===== src/rtl/decoder_pkg.sv =====
// Shared types and constants for the registered 2-to-4 decoder with output hold.
package decoder_pkg;

  localparam int unsigned CODE_W = 2;
  localparam int unsigned LINES  = 4;

  typedef enum logic {
    IDLE = 1'b0,
    HOLD = 1'b1
  } state_e;

  // Hold counter width: ceil(log2(hold_cycles)), never narrower than one bit.
  function automatic int unsigned cnt_width(input int unsigned hold_cycles);
    return (hold_cycles <= 2) ? 1 : $clog2(hold_cycles);
  endfunction

endpackage


===== src/rtl/decoder_2to4_hold_if.sv =====
// Handshake, control and decoded-output bundle of decoder_2to4_hold.
interface decoder_2to4_hold_if;

  logic                              in_valid;
  logic                              in_ready;
  logic [decoder_pkg::CODE_W-1:0]    code;
  logic                              flush;
  logic [decoder_pkg::LINES-1:0]     dec_out;
  logic                              out_valid;
  logic                              done;

  modport master (
    output in_valid, code, flush,
    input  in_ready, dec_out, out_valid, done
  );

  modport slave (
    input  in_valid, code, flush,
    output in_ready, dec_out, out_valid, done
  );

endinterface


===== src/rtl/hold_timer.sv =====
// Load / decrement down-counter with zero flag; saturates at zero.
module hold_timer
  import decoder_pkg::*;
#(
  parameter int unsigned HOLD_CYCLES = 4
) (
  input  logic clk,
  input  logic rst_n,
  input  logic load,
  input  logic dec,
  input  logic clr,
  output logic zero
);

  localparam int unsigned CNT_W = cnt_width(HOLD_CYCLES);

  logic [CNT_W-1:0] cnt_q;
  logic [CNT_W-1:0] cnt_d;

  always_comb begin
    cnt_d = cnt_q;
    if (clr) begin
      cnt_d = '0;
    end else if (load) begin
      cnt_d = CNT_W'(HOLD_CYCLES - 1);
    end else if (dec && (cnt_q != '0)) begin
      cnt_d = cnt_q - CNT_W'(1);
    end
  end

  always_ff @(posedge clk or negedge rst_n) begin
    if (!rst_n) begin
      cnt_q <= '0;
    end else begin
      cnt_q <= cnt_d;
    end
  end

  assign zero = (cnt_q == '0);

endmodule


===== src/rtl/decoder_2to4_hold.sv =====
// Registered 2-to-4 one-hot decoder: accepts one code, holds the line for
// HOLD_CYCLES cycles, then pulses done. Back-pressures new codes while holding.
module decoder_2to4_hold
  import decoder_pkg::*;
#(
  parameter int unsigned HOLD_CYCLES = 4
) (
  input  logic                 clk,
  input  logic                 rst_n,
  decoder_2to4_hold_if.slave   bus
);

  state_e             state_q;
  state_e             state_d;
  logic [LINES-1:0]   dec_out_q;
  logic [LINES-1:0]   dec_out_d;
  logic               out_valid_q;
  logic               out_valid_d;
  logic               done_q;
  logic               done_d;

  logic               tmr_load;
  logic               tmr_dec;
  logic               tmr_clr;
  logic               tmr_zero;

  hold_timer #(
    .HOLD_CYCLES (HOLD_CYCLES)
  ) u_hold_timer (
    .clk   (clk),
    .rst_n (rst_n),
    .load  (tmr_load),
    .dec   (tmr_dec),
    .clr   (tmr_clr),
    .zero  (tmr_zero)
  );

  always_comb begin
    state_d     = state_q;
    dec_out_d   = dec_out_q;
    out_valid_d = out_valid_q;
    done_d      = 1'b0;
    tmr_load    = 1'b0;
    tmr_dec     = 1'b0;
    tmr_clr     = 1'b0;
    unique case (state_q)
      IDLE: begin
        // flush is meaningless here; an accept always wins.
        if (bus.in_valid) begin
          state_d     = HOLD;
          dec_out_d   = LINES'(1) << bus.code;
          out_valid_d = 1'b1;
          tmr_load    = 1'b1;
        end
      end
      HOLD: begin
        if (bus.flush) begin
          state_d     = IDLE;
          dec_out_d   = '0;
          out_valid_d = 1'b0;
          tmr_clr     = 1'b1;
        end else if (tmr_zero) begin
          state_d     = IDLE;
          dec_out_d   = '0;
          out_valid_d = 1'b0;
          done_d      = 1'b1;
        end else begin
          tmr_dec     = 1'b1;
        end
      end
      default: begin
        state_d     = IDLE;
        dec_out_d   = '0;
        out_valid_d = 1'b0;
      end
    endcase
  end

  always_ff @(posedge clk or negedge rst_n) begin
    if (!rst_n) begin
      state_q     <= IDLE;
      dec_out_q   <= '0;
      out_valid_q <= 1'b0;
      done_q      <= 1'b0;
    end else begin
      state_q     <= state_d;
      dec_out_q   <= dec_out_d;
      out_valid_q <= out_valid_d;
      done_q      <= done_d;
    end
  end

  assign bus.in_ready  = (state_q == IDLE);
  assign bus.dec_out   = dec_out_q;
  assign bus.out_valid = out_valid_q;
  assign bus.done      = done_q;

endmodule


===== src/flat_wrapper.sv =====
// flat-port wrapper written by rule: the top's interface ports become plain ports
module decoder_2to4_hold_flat import decoder_pkg::*;
#(
  parameter int unsigned HOLD_CYCLES = 4
)
  (clk, rst_n, bus_in_valid, bus_code, bus_flush, bus_in_ready, bus_dec_out, bus_out_valid, bus_done);
  decoder_2to4_hold_if bus_i ();
  input  logic clk;
  input  logic rst_n;
  input wire logic [$bits(bus_i.in_valid)-1:0] bus_in_valid;
  input wire logic [$bits(bus_i.code)-1:0] bus_code;
  input wire logic [$bits(bus_i.flush)-1:0] bus_flush;
  output wire logic [$bits(bus_i.in_ready)-1:0] bus_in_ready;
  output wire logic [$bits(bus_i.dec_out)-1:0] bus_dec_out;
  output wire logic [$bits(bus_i.out_valid)-1:0] bus_out_valid;
  output wire logic [$bits(bus_i.done)-1:0] bus_done;
  assign bus_i.in_valid = bus_in_valid;
  assign bus_i.code = bus_code;
  assign bus_i.flush = bus_flush;
  assign bus_in_ready = bus_i.in_ready;
  assign bus_dec_out = bus_i.dec_out;
  assign bus_out_valid = bus_i.out_valid;
  assign bus_done = bus_i.done;
  decoder_2to4_hold #(.HOLD_CYCLES(HOLD_CYCLES)) u_core (.clk(clk), .rst_n(rst_n), .bus(bus_i));
endmodule

===== config.mk =====
export PLATFORM = ihp-sg13g2
export DESIGN_NAME = decoder_2to4_hold_flat
export DESIGN_NICKNAME = d
export VERILOG_FILES = /design/src/rtl/decoder_pkg.sv /design/src/rtl/decoder_2to4_hold_if.sv /design/src/rtl/hold_timer.sv /design/src/rtl/decoder_2to4_hold.sv /design/src/flat_wrapper.sv
export SDC_FILE = /design/constraint.sdc
export NUM_CORES = 1
export LEC_CHECK = 0
export ABC_AREA = 1
export BUFFER_PORTS_ARGS = -buffer_cell sg13g2_buf_2
export CORE_AREA = 24 24 87 90
export CTS_CLUSTER_SIZE = 4
export DETAILED_ROUTE_END_ITERATION = 10
export DIE_AREA = 0 0 111 114
export SKIP_LAST_GASP = 1
export SLEW_MARGIN = 15
export SYNTH_ARGS = -nofsm -noshare
export SYNTH_HDL_FRONTEND = slang
export SYNTH_SLANG_ARGS = --single-unit
export TNS_END_PERCENT = 5

===== constraint.sdc =====
create_clock -name clk -period 0.8 [get_ports clk]
set_input_delay 0.12 -clock clk [delete_from_list [all_inputs] [get_ports clk]]
set_output_delay 0.12 -clock clk [all_outputs]
set_load 0.01 [all_outputs]

# ---- Word-level counts from Yosys, hierarchy flattened
# Index checks and enable logic that the tools add are counted.
dict set report totals {
  reg_bits 9
  input_bits 6
  out_inout_bits 7
  elab_cells 37
}
dict set report classes {
  add_sub_neg 1
  eq_ne 2
  n_shift 1
  muxes 22
  bitwise 1
  reduce_logical 5
}
# cell count
set ops {}
lappend ops {{1-bit 2-to-1 mux} 13}
lappend ops {{4-bit 2-to-1 mux} 3}
lappend ops {{4-bit case mux with 2 select lines} 1}
lappend ops {{2-bit 2-to-1 mux} 3}
lappend ops {{1-bit case mux with 2 select lines} 2}
lappend ops {{1-bit by 2-bit << shifter with 4-bit output, first input constant} 1}
lappend ops {{3-bit != test, second input constant} 1}
lappend ops {{3-bit nonzero test} 1}
lappend ops {{2-bit logical NOT} 1}
lappend ops {{2-bit != test, second input constant} 1}
lappend ops {{2-bit AND reduction} 1}
lappend ops {{2-bit nonzero test} 1}
lappend ops {{2-bit by 1-bit subtractor with 2-bit output, second input constant} 1}
lappend ops {{1-bit logical AND} 1}
lappend ops {{1-bit NOT} 1}

# ---- Logic depth before layout (Yosys ltp)
dict set report depth {
  depth_word 8
  ltp_mapped 6
}

# ---- Modules after synthesis
# From an unflattened synthesis, not the netlist that was laid out.
dict set report hier_totals {
  cells_unflattened 61
  area_unflattened_um2 851.0
}
# mod n_inst cells_per_inst area_per_inst_um2 seq_area_each_um2
set modules_own_cells {}
lappend modules_own_cells {decoder_2to4_hold 1 41 596.9 342.9}
lappend modules_own_cells {hold_timer 1 20 254.0 98.0}

# ---- Worst setup path before layout
# OpenSTA, ideal clock, no wires.
dict set report synth_timing {
  path_kind {flip-flop to flip-flop}
  from {register u_core.state_q}
  to {register u_core.dec_out_q[1], in the netlist u_core.bus.dec_out[1]}
  setup_ns 0.118
  t_arrival_ns 0.547
  required_ns 0.682
  setup_slack_ns 0.135
  stages_incl_launch_ff 7
  n_path_buf 0
  period_less_slack_ns 0.665
  path_cell_list {dfrbpq_1 > inv_8 > nor2_2 > nand2_2 > nand2_2 > nand2_1 > nand2_1}
}
dict set report synth_between {
  elab_chain_len 3
  elab_cells_between_ends 5
}
# item line
set synth_lines {}
lappend synth_lines {{start, declared} decoder_2to4_hold.sv:13} ;# state_e state_q;
lappend synth_lines {{start signal, assigned} decoder_2to4_hold.sv:86} ;# state_q <= state_d;
lappend synth_lines {{1-bit NOT *} n/a}
lappend synth_lines {{named net bus_in_ready} flat_wrapper.sv:13} ;# output wire logic [$bits(bus_i.in_ready)-1:0] bus_in_ready;
lappend synth_lines {{2-bit != test (no line)} n/a}
lappend synth_lines {{2-bit AND reduction (no line)} n/a}
lappend synth_lines {{end signal, assigned} decoder_2to4_hold.sv:87} ;# dec_out_q <= dec_out_d;
lappend synth_lines {{end, declared} decoder_2to4_hold.sv:15} ;# logic [LINES-1:0] dec_out_q;
# The timed path passes the listed nets; every way through them passes the cells marked *.
# A chain may end at the register's enable or synchronous reset.

# ---- Worst setup path in the final report
dict set report layout_timing {
  from {register u_core.state_q}
  to {register u_core.dec_out_q[0], in the netlist u_core.bus.dec_out[0]}
}
dict set report layout_between {
  elab_chain_len 3
  elab_cells_between_ends 5
}
# item line
set layout_lines {}
lappend layout_lines {{1-bit NOT} decoder_2to4_hold.sv:46} ;# unique case (state_q)
lappend layout_lines {{2-bit != test (no line)} n/a}
lappend layout_lines {{2-bit AND reduction (no line)} n/a}
# Several ways; a longest one is shown, not always the timed one.

==> flow_summary.json <==
{
  "io_buffers": 12,
  "gp_congestion": 0.489,
  "ys_seq_area_share_pct": 58.7,
  "p_leak_nw": 182,
  "yosys_warnings": 1,
  "num-nets-final": 69,
  "antenna_cells": 0,
  "drv_slew": 0,
  "synth-seq-cells": 9,
  "finalHoldViolCount": 0,
  "avgSynthCellArea_um2": 16.7,
  "start_kind": "register",
  "seqPwrFrac_pct": 65.6,
  "die_w_um": 111,
  "numCtsBuffers": 3,
  "synthCells": 45,
  "vias": 305,
  "grt_pass1_vias": 348,
  "worst_slack_ns": 0.0900,
  "clkPwrFrac_pct": 13.6,
  "grt_overflow": 0,
  "io_pins": 13,
  "critical_path.max_fanout": 6,
  "vias_per_cell": 4.92,
  "p_total_mw": 1.28,
  "postCtsSetupBuffers": 0,
  "fmax_mhz": 1410,
  "clk_latency_ns": 0.16,
  "peakVddDrop_mv": 1.63,
  "power_density_mw_per_mm2": 1420,
  "crit_type": "reg -> reg",
  "drt_pre_antenna_iters": 2,
  "syn_to_final_growth_pct": 20.3,
  "grt_pass1_wl_um": 2070,
  "p_switching_uw": 311,
  "die_area_mm2": 0.0127,
  "tapCellCount": 0,
  "pwr-share-comb_pct": 20.9,
  "row_count": 16,
  "cts_tree": "built",
  "crit_required_ns": 0.84,
  "fin_crit_sh_pct": 88.8,
  "syn_area_um2": 751,
  "metal4_length_um": 0,
  "fanout_violations": 0,
  "tns_ns": 0,
  "dpl_worst_slack_ns": 0.0648,
  "dp_cells": 58,
  "intPower_uw": 969,
  "start_util_pct": 19.8,
  "clock_sink_count": 9,
  "cts_root_buf": "buf_2",
  "grt_max_degree": 9,
  "avgRoutedWirePerCell_um": 21.4,
  "setup_viol": 0,
  "arrival_ns": 0.75,
  "utilization_pct": 23.8,
  "period_minus_slack_ns": 0.710,
  "worst_setup_path_end_kind": "register",
  "top_layer": "Metal3",
  "drtIter0Drc": 17,
  "design.core.area_mm2": 0.00380,
  "rsz0062_at_grt": "no",
  "maxCapViolCount": 0,
  "relSlewSlack_pct": 95.6,
  "hold_class": "in -> async",
  "drt_wl_total_um": 1330,
  "grt_usage_pct": 1.64,
  "hpwlAfterDp_um": 1100,
  "path_clk_slew_ns": 0.06,
  "cts-htree-levels": 1,
  "worstMarginPinSlew_ns": 0.111,
  "wl_metal3_um": 658,
  "final_antenna_net_count": 0,
  "fin_skew_ns": 0.00461,
  "drive_above_1_share_pct": 40.3,
  "syn-num-nets": 51,
  "synth.distinct_cells": 15,
  "grt_antenna_before_repair": 0,
  "die_y_um": 114,
  "switching_share_pct": 24.3,
  "finalNonFillerCells": 62,
  "drcViolationCount": 0,
  "status": "finished clean",
  "clockBufferDepth": 2,
  "wl_metal2_um": 667
}
-- kinds of logic (layout without fill, tap and decap cells) --
kind of cell | count (synthesis) | in the layout | share of synthesized area (%)
AOI/OAI and AO/OA | 4 | 4 | 4.83
buffers and inverters | 7 | 24 | 7.73
DFF | 9 | 9 | 58.7
and+or+nand+nor | 25 | 25 | 28.7
-- cell usage in the layout (no fill, tap or decap) --
master and count:
nand2_1 12, dfrbpq_2 1, o21ai_1 3, nor3_1 1, dfrbpq_1 8, nor2_1 1
inv_4 1, nand2_2 4, nand3b_1 1, inv_8 1, nor2_2 1, inv_2 1
a21oi_1 1, nor2b_1 2, nand3_1 3, buf_2 16, inv_1 5
-- worst paths after layout --
| path | start | endpoint | slack [ns] | depth (start not counted) |
|---|---|---|---|---|
| setup / recovery | u_core.state_q | u_core.bus.dec_out[0] | 0.09 | 6 |
| hold / removal | rst_n | u_core.bus.dec_out[1] | 0.13 | 1 |
| setup reg to reg | u_core.state_q | u_core.bus.dec_out[0] | 0.09 | 6 |
| hold reg to reg | u_core.bus.dec_out[2] | u_core.bus.dec_out[2] | 0.30 | 2 |
| max in group asynchronous | rst_n | u_core.bus.dec_out[3] | 0.49 | 2 |
| min in group clk | bus_code[0] | u_core.bus.dec_out[1] | 0.15 | 3 |
-- final cells by class --
type / count / area [µm²]
flip-flops and latches: 9 / 443
fillers: 285 / 2900
repair buffers: 13 / 118
inverters: 7 / 58.1
clock inverters: 1 / 5.44
multi-input cells: 29 / 252
clock buffers: 3 / 27.2
-- per-stage QoR --
stage / hold slack, ns / cell area [µm²]
2_1_floorplan: 0.217 / 751
5_1_grt: 0.111 / 904
3_3_place_gp: 0.286 / 869
6_report: 0.126 / 904
4_1_cts: 0.123 / 902
3_5_place_dp: 0.281 / 869
-- power by group through the flow --
stage / sequential (mW) / clock [mW] / combinational [mW]
finish: 0.839 / 0.174 / 0.267
global route: 0.849 / 0.199 / 0.310
CTS: 0.837 / 0.177 / 0.276
detailed placement: 0.845 / 0 / 0.276
global placement: 0.845 / 0 / 0.271
floorplan: 0.848 / 0 / 0.157
-- cell usage after synthesis --
library cell / instances / area share, %
nand2_1: 12 / 12
dfrbpq_1: 9 / 59
inv_1: 4 / 2.9
nand2_2: 4 / 5.8
nand3_1: 3 / 3.6
o21ai_1: 3 / 3.6
nor2b_1: 2 / 2.4
a21oi_1: 1 / 1.2
inv_2: 1 / 0.97
inv_4: 1 / 1.4
inv_8: 1 / 2.4
nand3b_1: 1 / 1.7
nor2_1: 1 / 0.97
nor2_2: 1 / 1.4
nor3_1: 1 / 1.2
-- state kept, by name (all words and copies together) (netlist names) --
register                   count
u_core.bus.out_valid           1
u_core.bus.done                1
u_core.u_hold_timer.cnt_q      2
u_core.bus.dec_out             4
u_core.state_q                 1
-- per-layer routing --
metal | vias to the layer above | GRT usage, %
Metal1 | 180 | -
Metal5 | - | 0
Metal4 | 0 | 0
Metal3 | 0 | 2.78
Metal2 | 125 | 3.93
-- timing repair --
item,in CTS,in global routing
hold buffers,0,0
endpoints found under the setup margin,0,5
resized for setup,0,1
-- critical path: stages, from the launching register on --
cell      delay (ns)
dfrbpq_2        0.24
inv_8           0.04
nor2_2          0.06
nand2_2         0.10
nand2_2         0.07
nand2_1         0.06
nand2_1         0.03
No activity file was read; power rests on OpenSTA's default activity.
